--- src/rtl/led_sweep_pkg.sv ---
// Shared types and constants for the LED sweep block.
// The LED_SWEEP_WRAP_EN macro (see led_sweep.sv) selects wrap-around instead of bounce.
package led_sweep_pkg;

    typedef enum logic [1:0] {IDLE, UP, DOWN} sweep_state_t;

    localparam int NUM_LEDS = 8;
    localparam int LEVEL_W  = 3;

    function automatic logic [NUM_LEDS-1:0] pos_onehot(input logic [2:0] pos);
        return NUM_LEDS'(1) << pos;
    endfunction

endpackage

--- src/rtl/sweep_prescaler.sv ---
// Step-rate prescaler: counts 0..period-1 while enabled and pulses tick on the last count.
module sweep_prescaler #(
    parameter int CNT_W = 25
) (
    input  logic             CLK,
    input  logic             RST_N,
    input  logic             clear,
    input  logic             enable,
    input  logic [CNT_W:0]   period,
    output logic             tick
);

    logic [CNT_W-1:0] r_count;
    logic             w_last;

    assign w_last = ({1'b0, r_count} == (period - (CNT_W+1)'(1)));
    assign tick   = enable & w_last;

    // clear outranks enable so a level change restarts the period on the same edge
    always_ff @(posedge CLK) begin
        if (!RST_N) begin
            r_count <= '0;
        end else if (clear) begin
            r_count <= '0;
        end else if (enable) begin
            r_count <= w_last ? '0 : r_count + CNT_W'(1);
        end
    end

endmodule

--- src/rtl/led_sweep.sv ---
// Moving one-hot LED sweep with programmable speed level; bounces between the ends.
// Define LED_SWEEP_WRAP_EN to wrap from position 7 back to 0 instead of bouncing.
module led_sweep
    import led_sweep_pkg::*;
#(
    parameter int DIV_BASE = 25_000_000,
    parameter int LEVELS   = 8
) (
    input  logic                CLK,
    input  logic                RST_N,
    input  logic                RUN,
    input  logic                HOLD,
    input  logic                SPEED_UP,
    input  logic                LEVEL_CLR,
    output logic [NUM_LEDS-1:0] LEDS,
    output logic                STEP,
    output logic [LEVEL_W-1:0]  LEVEL
);

    localparam int                 CNT_W   = $clog2(DIV_BASE);
    localparam logic [LEVEL_W-1:0] LVL_MAX = LEVEL_W'(LEVELS - 1);

`ifdef LED_SWEEP_WRAP_EN
    localparam bit WRAP = 1'b1;
`else
    localparam bit WRAP = 1'b0;
`endif

    function automatic logic [CNT_W:0] period_of(input logic [LEVEL_W-1:0] lvl);
        int p;
        p = DIV_BASE >> lvl;
        if (p < 1) p = 1;
        return (CNT_W+1)'(p);
    endfunction

    sweep_state_t        r_state;
    logic [2:0]          r_pos;
    logic [NUM_LEDS-1:0] r_leds;
    logic                r_step;
    logic [LEVEL_W-1:0]  r_level;

    logic [CNT_W:0]      w_period;
    logic                w_enable;
    logic                w_clear;
    logic                w_tick;
    logic [2:0]          w_pos_nxt;

    assign w_period  = period_of(r_level);
    assign w_enable  = RUN && !HOLD && (r_state != IDLE);
    assign w_clear   = !RUN || (r_state == IDLE) || SPEED_UP || LEVEL_CLR;
    // In the wrap build UP at 7 rolls over to 0 through the 3-bit add
    assign w_pos_nxt = (r_state == DOWN) ? r_pos - 3'd1 : r_pos + 3'd1;

    sweep_prescaler #(
        .CNT_W (CNT_W)
    ) u_prescaler (
        .CLK    (CLK),
        .RST_N  (RST_N),
        .clear  (w_clear),
        .enable (w_enable),
        .period (w_period),
        .tick   (w_tick)
    );

    always_ff @(posedge CLK) begin
        if (!RST_N) begin
            r_state <= IDLE;
            r_pos   <= '0;
            r_leds  <= pos_onehot(3'd0);
            r_step  <= 1'b0;
            r_level <= '0;
        end else begin
            r_step <= 1'b0;

            if (LEVEL_CLR) begin
                r_level <= '0;
            end else if (SPEED_UP && (r_level != LVL_MAX)) begin
                r_level <= r_level + LEVEL_W'(1);
            end

            // RUN low beats HOLD and any step due on this edge
            if (!RUN) begin
                r_state <= IDLE;
                r_pos   <= '0;
                r_leds  <= pos_onehot(3'd0);
            end else begin
                case (r_state)
                    IDLE: r_state <= UP;
                    UP, DOWN: begin
                        if (w_tick) begin
                            r_pos  <= w_pos_nxt;
                            r_leds <= pos_onehot(w_pos_nxt);
                            r_step <= 1'b1;
                            if (!WRAP && (r_state == UP) && (w_pos_nxt == 3'd7)) begin
                                r_state <= DOWN;
                            end else if ((r_state == DOWN) && (w_pos_nxt == 3'd0)) begin
                                r_state <= UP;
                            end
                        end
                    end
                    default: r_state <= IDLE;
                endcase
            end
        end
    end

    assign LEDS  = r_leds;
    assign STEP  = r_step;
    assign LEVEL = r_level;

endmodule

--- config.mk ---
export PLATFORM = ihp-sg13g2
export DESIGN_NAME = led_sweep
export DESIGN_NICKNAME = d
export VERILOG_FILES = /design/src/rtl/led_sweep_pkg.sv /design/src/rtl/sweep_prescaler.sv /design/src/rtl/led_sweep.sv
export SDC_FILE = /design/constraint.sdc
export NUM_CORES = 1
export LEC_CHECK = 0
export ABC_AREA = 1
export BUFFER_PORTS_ARGS = -buffer_cell sg13g2_buf_2
export CAP_MARGIN = 20
export CORE_MARGIN = 22
export CORE_UTILIZATION = 25
export DETAILED_ROUTE_END_ITERATION = 10
export MAX_ROUTING_LAYER = Metal4
export SYNTH_ARGS = -nofsm -noshare
export SYNTH_HDL_FRONTEND = slang
export SYNTH_SLANG_ARGS = --single-unit
export TNS_END_PERCENT = 100
--- constraint.sdc ---
create_clock -name CLK -period 1.95 [get_ports CLK]
set_clock_uncertainty 0.15 [all_clocks]
set_input_delay 0.2925 -clock CLK [delete_from_list [all_inputs] [get_ports CLK]]
set_output_delay 0.2925 -clock CLK [all_outputs]
set_load 0.1 [all_outputs]
* Word-level counts from Yosys, hierarchy flattened
Cells that the tools add are included.
** Storage, ports and cells
- Bits in registers :: 42
- Input bits :: 6
- Output and inout port bits :: 12
** Cells by class
- Add/subtract/negate cells :: 5
- $lt $le $gt $ge :: 1
- Equal/unequal tests :: 7
- Shift-type cells :: 2
- Multiplexer cells :: 8
- Bitwise gates (word level) :: 2
- Reductions and logical operators :: 20
** Operators by type and width (count)
- $lt 32x2->1 const B :: 1
- $shr 25x3->32 const A :: 1
- $eq 25x26->1 :: 1
- $mux 26 :: 1
- $sub 26x1->26 const B :: 1
- $add 25x1->25 const B :: 1
- $mux 25 :: 1
- $shl 1x3->8 const A :: 1
- $add 3x1->3 const B :: 2
- $mux 2 :: 3
- $ne 3x3->1 const B :: 2
- $reduce_and 2->1 :: 3
- $reduce_or 2->1 :: 3
- $logic_and 1x1->1 :: 5
- $pmux 2 s2 :: 1
- $eq 3x3->1 const B :: 1
- $logic_not 3->1 :: 1
- $logic_or 1x1->1 :: 3
- $mux 3 :: 1
- $reduce_and 3->1 :: 1
- $sub 3x1->3 const B :: 1
- $eq 2x1->1 const B :: 1
- $eq 2x2->1 const B :: 1
- $logic_not 1->1 :: 2
- 6 further kinds :: 6

* Depth between registers and ports, before layout
Gate-level depths: netlist of run 1.
- Word-level depth :: 8
- Mapped depth :: 16
- Mapped depth without buffers :: 15

* Cells and area by module
A second synthesis of run 1 with hierarchy kept.
** Unflattened totals
- Cells, all modules :: 489
- Area total of the unflattened synthesis :: 5815.0 um^2
** Modules (own cells, without submodules)
- sweep_prescaler :: instances 1, cells an instance 339, area each 3926.4 um^2, seq. area each 1224.7 um^2
- led_sweep :: instances 1, cells an instance 150, area each 1888.6 um^2, seq. area each 832.8 um^2

* Worst setup path before layout of run 1
No wires, ideal clock.
- Path kind :: register to register
- Start :: register r_level[0], in the netlist LEVEL[0]
- End :: register r_pos[0]
- Library setup time :: 0.125 ns
- Data arrival time :: 1.628 ns
- Path slack :: 0.047 ns
- Cell stages (with the launch flop) :: 13
- Path buffers :: 2
- Period minus slack after synthesis :: 1.903 ns
- Path through :: dfrbpq_1 -> buf_8 -> nand2_2 -> nand2_1 -> xnor2_1 -> nand2_1 -> nor2_1 -> nand2_1 -> nor2_2 -> nand4_1 -> buf_2 -> o21ai_1 -> a21oi_1
** On the way
- Word-level cells in the longest chain between the ends :: 7
** Ends and longest elaborated chain
- start: declaration :: line led_sweep.sv:40 : logic [LEVEL_W-1:0] r_level;
- start signal: assignment :: line led_sweep.sv:78 : r_level <= r_level + LEVEL_W'(1);
- $shr 25x3->32 (*) :: line led_sweep.sv:31 : p = DIV_BASE >> lvl;
- $lt 32x2->1 :: line led_sweep.sv:32 : if (p < 1) p = 1;
- $mux 26 (*) :: line led_sweep.sv:32
- $sub 26x1->26 (*) :: line sweep_prescaler.sv:16 : assign w_last = ({1'b0, r_count} == (period - (CNT_W+1)'(1)));
- $eq 25x26->1 (*) :: line sweep_prescaler.sv:16
- $and 1x1->1 (*) :: line sweep_prescaler.sv:17 : assign tick = enable & w_last;
- $reduce_and 2->1 (no source line) (*)
- end signal: assignment :: line led_sweep.sv:91 : r_pos <= w_pos_nxt;
- end: declaration :: line led_sweep.sv:37 : logic [2:0] r_pos;
Every way passes the cells marked *; elsewhere a longest branch is shown, timed or not.
A chain may end at the register's enable or synchronous reset.

* Final worst setup path of run 1
- Start :: register r_level[2], in the netlist LEVEL[2]
- End :: register r_leds[6], in the netlist LEDS[6]
** On the way
- Word-level cells in the longest chain between the ends :: 7
** Ends and longest elaborated chain
- $shr 25x3->32 (*) :: line led_sweep.sv:31
- $lt 32x2->1 :: line led_sweep.sv:32
- $mux 26 (*) :: line led_sweep.sv:32
- $sub 26x1->26 (*) :: line sweep_prescaler.sv:16
- $eq 25x26->1 (*) :: line sweep_prescaler.sv:16
- $and 1x1->1 (*) :: line sweep_prescaler.sv:17
- $reduce_and 2->1 (no source line) (*)
- end signal: assignment :: line led_sweep.sv:69 : r_leds <= pos_onehot(3'd0);
- end signal: assignment :: line led_sweep.sv:85 : r_leds <= pos_onehot(3'd0);
- end signal: assignment :: line led_sweep.sv:92 : r_leds <= pos_onehot(w_pos_nxt);
- end: declaration :: line led_sweep.sv:38 : logic [NUM_LEDS-1:0] r_leds;
Marks and branches as above.

==> impl_metrics.py, run 1 <==
metrics = {
    "status": {
        "status": "complete, no violations",
    },
    "setup_path": {
        "crit_required_ps": 1850,
        "reg2reg_to": "LEDS[6]",
        "cp-startpoint": "LEVEL[2]",
        "r2r_start": "LEVEL[2]",
        "worstPathArrival_ps": 1680,
        "ff2ff_setup_slack_ps": 170,
        "start_kind": "flop",
        "crit_fanout": 8,
        "path_class": "reg2reg",
        "endpoint_kind": "flop",
        "rr_worst_depth": 13,
    },
    "sta": {
        "setup_viol": 0,
        "max_slew_margin_pct": 91.0,
        "drv_slew": 0,
        "drv_fanout": 0,
        "tightest_slew_ps": 226,
        "period_share_pct": 91.4,
        "hold_viol": 0,
        "fin_crit_ps": 1780,
        "whs_ps": 148,
        "fmax_mhz": 561,
    },
    "grt": {
        "overflow": 0,
        "use_metal4_pct": 0.145,
        "grt.total_usage_pct": 5.49,
        "top_usage_layer": "Metal2",
        "metal3_usage_pct": 5.91,
        "grt_max_degree": 9,
        "metal2_usage_pct": 10.3,
        "first_global_vias": 2702,
        "grt_pass1_wl_um": 15900,
        "antenna_found_initial": 0,
    },
    "yosys": {
        "synth_cells": 406,
        "syn_avg_cell_area_sq_um": 12.5,
        "seq_area_frac_synth_pct": 40.7,
        "yosysUniqueCellTypes": 25,
        "synth_top_area_share_pct": 40.7,
        "ys_warn_count": 1,
        "synth.area.top_cells": "dfrbpq_1 41%, nand2_1 13%, nor2_1 9.8%, inv_1 5.5%, nand3_1 4.8%",
        "synth_area_sq_um": 5060,
        "yosys.area.top_type": "dfrbpq_1",
        "ys_ff_latch": 42,
    },
    "floorplan": {
        "num_io_pins": 18,
        "rows": 37,
        "n_tap_cell": 0,
        "die_h_um": 186,
        "die_area_sq_um": 34700,
        "coreArea_sq_um": 19900,
        "fp.dieW_um": 186,
        "initial_core_util_pct": 25.5,
    },
    "cells_and_area": {
        "n_antenna_cell": 0,
        "instances_no_fill": 501,
        "drive_above_1_share_pct": 11.8,
        "nets": 503,
        "syn2layout_area_growth_pct": 16.9,
    },
    "route": {
        "postRouteAntennaNets": 0,
        "routed_wl_um": 10000,
        "wl_per_cell_um": 20.0,
        "viasPerCell": 5.48,
        "drc": 0,
        "initialDrtViolationCount": 158,
        "vias": 2743,
        "drt_first_pass_iters": 4,
    },
    "cts": {
        "cts_htree_levels": 3,
        "root_buffer": "buf_8",
        "cts_tree": "built",
        "cts.clk_slew.worst_paths_ps": 30,
        "numCtsBuffers": 9,
        "clk_latency_ps": 170,
        "numClockSinks": 42,
        "clk_path_buf_depth": 2,
    },
    "run": {
        "maxCapViolations": 0,
    },
    "place": {
        "dp_cells": 470,
        "port_buffers": 17,
        "dpl.hpwl_um": 8140,
        "gp_congestion": 0.573,
    },
    "hold_path": {
        "holdPathStages": 2,
        "hold_end": "LEDS[5]",
        "hp-start": "LEDS[5]",
        "hp-class": "reg2reg",
    },
    "power_and_ir_drop": {
        "power_density_nw_per_um2": 316,
        "vdd_drop_max_v": 0.00595,
        "p_leak_uw": 0.878,
    },
}
==> placed cells by master, fill, tap and decap left out, types with 2 or more instances in the layout <==
cell type / instances
xor2_1: 2
nand2b_1: 7
o21ai_1: 9
nand3b_1: 7
nand2_2: 8
a21oi_1: 21
buf_2: 21
buf_8: 9
nor2_2: 8
nand3_1: 27
nor3_1: 26
dfrbpq_2: 3
buf_4: 2
nand4_1: 4
inv_2: 2
nor2_1: 67
buf_1: 21
nor2b_1: 9
xnor2_1: 8
nor3_2: 5
dfrbpq_1: 39
nand2_1: 93
inv_1: 57
nor4_1: 2
tiehi: 42
==> how the worst max path moves through the flow <==
stage	endpoint	slack (ps)
after floorplan	r_pos[0]	50
after global placement	LEDS[6]	50
after detailed placement	LEDS[6]	20
after CTS	LEDS[6]	20
after global routing	LEDS[6]	-20
final	LEDS[6]	170
==> Yosys cell counts <==
cell type / n
a21oi_1: 21
and3_1: 1
buf_1: 2
buf_2: 1
buf_8: 2
dfrbpq_1: 42
inv_1: 51
inv_2: 2
inv_4: 1
nand2_1: 94
nand2_2: 7
nand2b_1: 7
nand3_1: 27
nand3b_1: 7
nand4_1: 4
nor2_1: 68
nor2_2: 7
nor2b_1: 9
nor3_1: 26
nor3_2: 5
nor4_1: 2
o21ai_1: 9
tiehi: 1
xnor2_1: 8
xor2_1: 2
==> report_power, final <==
| part | internal (uW) | switching (uW) |
|---|---|---|
| clock network | 348 | 231 |
| registers | 1170 | 5.71 |
| logic | 34.8 | 75.5 |
==> per-stage QoR <==
step	setup WS (ps)	area, sq um	util, %	TNS (ps)	power [uW]
final	168	5910	29.8	0	1870
after global routing	-16.1	5910	29.8	-17.8	1930
after CTS	24.3	5770	29.0	0	1880
after detailed placement	21.2	5520	27.8	0	1290
after global placement	47.0	5520	27.8	0	1290
after floorplan	47.5	5360	-	0	1270
==> logic make-up (layout without fill, tap and decap cells) <==
group | count (synthesis) | after routing | synth area share (%)
other cells | 1 | 42 | 0.143
xor+xnor | 10 | 10 | 2.87
simple gates | 264 | 264 | 43.5
flops | 42 | 42 | 40.7
compound gates | 30 | 30 | 5.38
buf+inv | 59 | 113 | 7.39
==> registers in the layout (all words and copies together), names as in the netlist <==
register,flops
LEDS,8
LEVEL,3
STEP,1
r_pos,3
r_state,2
u_prescaler.r_count,25
==> critical path: stages, from the launching register on <==
cell and delay [ps]:
dfrbpq_2 220, nor2_2 150, nand2_2 180, buf_1 110, nand3_1 50, nand2_1 60
nor2_1 70, nand2_1 70, nor2_2 70, nand4_1 90, buf_4 120, nor2_2 130
nand3b_1 140, nand2_1 60
==> metal layers <==
layer	routed length (um)	share of wire (%)
Metal3	4160	42
Metal4	476	4.8
Metal5	0	0
Metal2	5370	54
==> final cells by class <==
class / count / area (sq um)
inverter: 54 / 303
multi-input combinational: 304 / 2630
fill: 1398 / 14000
clock buffer: 9 / 212
timing repair buffer: 44 / 372
sequential: 42 / 2060
tie: 42 / 305
clock inverter: 6 / 32.7
==> repair_timing <==
item                                    4_1_cts  5_1_grt
endpoints found under the setup margin        0       36
resized for setup                             0        7
hold endpoints to repair                      0        0
setup buffers                                 0       16
hold buffers                                  0        0
Power figures use the tool's default switching activity.
==> run 2, diff against run 1 <==
--- a/config.mk
+++ b/config.mk
@@ -7,12 +7,13 @@
 export LEC_CHECK = 0
 export ABC_AREA = 1
 export BUFFER_PORTS_ARGS = -buffer_cell sg13g2_buf_2
-export CAP_MARGIN = 20
 export CORE_MARGIN = 22
 export CORE_UTILIZATION = 25
 export DETAILED_ROUTE_END_ITERATION = 10
 export MAX_ROUTING_LAYER = Metal4
+export PLACE_DENSITY_LB_ADDON = 0.2
 export SYNTH_ARGS = -nofsm -noshare
 export SYNTH_HDL_FRONTEND = slang
+export SYNTH_HIERARCHICAL = 1
 export SYNTH_SLANG_ARGS = --single-unit
 export TNS_END_PERCENT = 100
==> run 2 against run 1 <==
  * The run now ends with negative setup slack unresolved
  * Final cell count is 43% higher
  * Sequential power hardly changed
  * Synthesized cell count up 20%
  * Sequential share of layout area shrank 9.0 points
  * Clock power rose by 3%
==> impl_metrics.py, run 2 <==
metrics = {
    "sta": {
        "tightest_slew_ps": 220,
        "fmax_mhz": 334,
        "max_slew_margin_pct": 91.2,
        "period_share_pct": 153,
        "hold_viol": 0,
        "drv_slew": 0,
        "setup_ws_ps": -1040,
        "drv_fanout": 0,
        "rsz0062_at_grt": "true",
        "fin_setup_tns_ps": -36420,
        "setup_viol": 39,
        "fin_crit_ps": 2990,
    },
    "route": {
        "wl_per_cell_um": 16.1,
        "postRouteAntennaNets": 0,
        "initialDrtViolationCount": 120,
        "drc": 0,
        "vias": 3380,
        "drt_first_pass_iters": 4,
        "routed_wl_um": 11500,
        "viasPerCell": 4.73,
    },
    "yosys": {
        "ys_warn_count": 4,
        "yosysUniqueCellTypes": 25,
        "syn_avg_cell_area_sq_um": 11.9,
        "synth_area_sq_um": 5820,
        "synthFlopType": "dfrbpq_1",
        "synth_top_area_share_pct": 35.4,
        "synth_common_cells": "102 x nand2_1, 78 x nor2_1, 70 x inv_1",
        "synth.area.top_cells": "dfrbpq_1 35%, nand2_1 13%, nor2_1 9.7%, inv_1 6.6%, nand3_1 6.1%",
        "synth_cells": 489,
        "synthMostInstantiatedCell": "nand2_1",
        "yosys.area.top_type": "dfrbpq_1",
        "ys_ff_latch": 42,
        "seq_area_frac_synth_pct": 35.4,
    },
    "floorplan": {
        "die_h_um": 197,
        "num_io_pins": 18,
        "coreArea_sq_um": 23000,
        "fp.dieW_um": 197,
        "initial_core_util_pct": 25.3,
        "n_tap_cell": 0,
        "rows": 40,
        "die_area_sq_um": 38600,
    },
    "cts": {
        "cts_htree_levels": 3,
        "cts_hold_buf": 0,
        "clk_latency_ps": 180,
        "numCtsBuffers": 9,
        "clk_path_buf_depth": 2,
        "root_buffer": "buf_8",
        "cts_tree": "built",
        "cts.clk_slew.worst_paths_ps": 30,
        "numClockSinks": 42,
    },
    "cells_and_area": {
        "n_antenna_cell": 0,
        "top_register": "u_prescaler/r_count",
        "design_area_sq_um": 7990,
        "layout_commonest_cell": "buf_1",
        "utilization_pct": 34.7,
        "drive_above_1_share_pct": 17.6,
        "largest_reg_flops": 25,
        "nets": 715,
        "syn2layout_area_growth_pct": 37.3,
        "layout_common_cells": "141 x buf_1, 92 x nand2_1, 71 x inv_1, 67 x nor2_1, 42 x tiehi",
    },
    "run": {
        "maxCapViolations": 0,
    },
    "setup_path": {
        "start_kind": "flop",
        "crit_fanout": 7,
        "endpoint_kind": "flop",
        "ff2ff_setup_slack_ps": -1040,
        "path_class": "reg2reg",
        "crit_required_ps": 1860,
        "worstPathArrival_ps": 2900,
    },
    "power_and_ir_drop": {
        "power_density_nw_per_um2": 244,
        "p_leak_uw": 0.956,
        "vdd_drop_max_v": 0.00998,
        "total_power_uw": 1950,
    },
    "place": {
        "dpl.hpwl_um": 9390,
        "dpl_cell_area_sq_um": 7320,
        "gp_congestion": 0.600,
        "port_buffers": 17,
    },
    "grt": {
        "grt_pass1_wl_um": 19100,
        "antenna_found_initial": 0,
        "overflow": 0,
        "grt_max_degree": 9,
        "first_global_vias": 3404,
        "grt.total_usage_pct": 5.75,
    },
    "hold_path": {
        "hp-class": "reg2reg",
    },
    "status": {
        "status": "finished, violations left",
        "violations": "negative setup slack",
    },
}
==> run 2: cell families after synthesis <==
logic type | Yosys count | synth area share [%]
flops | 42 | 35.4
buf+inv | 82 | 8.77
xor+xnor | 20 | 4.99
simple gates | 312 | 45.7
compound gates | 30 | 4.80
other cells | 3 | 0.374
==> run 2: path summary, 6_finish.rpt <==
check | from | to | cells past startpoint
max | LEVEL[1] | LEDS[7] | 26
min | LEDS[7] | LEDS[7] | 2
max reg2reg | LEVEL[1] | LEDS[7] | 26
min reg2reg | LEDS[7] | LEDS[7] | 2
==> run 2: critical path: stages (launching register included) <==
cell and delay, ps:
dfrbpq_2 240, buf_1 110, nor2_2 50, inv_1 40
nand4_1 150, nor3_2 130, nand4_1 180, nor3_2 130
buf_1 100, nand4_1 160, nor3_2 140, nand4_1 130
buf_4 110, nor2_2 70, nand2_2 60, nand3_1 50
nand2_1 60, nor3_2 120, nand3_1 130, nor3_2 100
inv_2 50, nor2_2 100, inv_4 70, buf_1 80
nor2_2 50, nand3_1 70, nand2_1 40
==> run 2: layer usage <==
layer | global-route usage, % | vias to the layer above | routed length (um)
Metal1 | - | 1969 | -
Metal2 | 10.3 | 1384 | 6470
Metal3 | 6.69 | 27 | 4900
Metal4 | 0 | 0 | 109
Metal5 | - | - | 0
==> run 2: where the power goes <==
group | switching, uW | total [uW] | internal (uW)
registers | 5.17 | 1180 | 1170
logic | 103 | 172 | 68.6
clock network | 245 | 600 | 354
==> run 2: through the flow <==
step | std cells | setup slack, ps | hold WS, ps
global placement | 671 | -964 | 140
CTS | 700 | -961 | 156
detailed placement | 671 | -1020 | 144
global route | 714 | -1290 | 165
floorplan | 530 | -1380 | 148
finish | 714 | -1040 | 148
==> run 2: cell type report <==
| cell class | instances | area (sq um) |
|---|---|---|
| inverter | 72 | 419 |
| sequential | 42 | 2060 |
| multi-input combinational | 362 | 3360 |
| tie | 44 | 319 |
| timing repair buffer | 178 | 1570 |
| clock buffer | 10 | 220 |
| clock inverter | 6 | 32.7 |
| fill | 1611 | 15000 |
==> run 2: what timing repair did <==
item,in CTS,in global routing
hold endpoints to repair,0,0
gates resized for setup,26,20
pin swaps,12,16
setup buffers,14,14
setup endpoints to repair,39,39
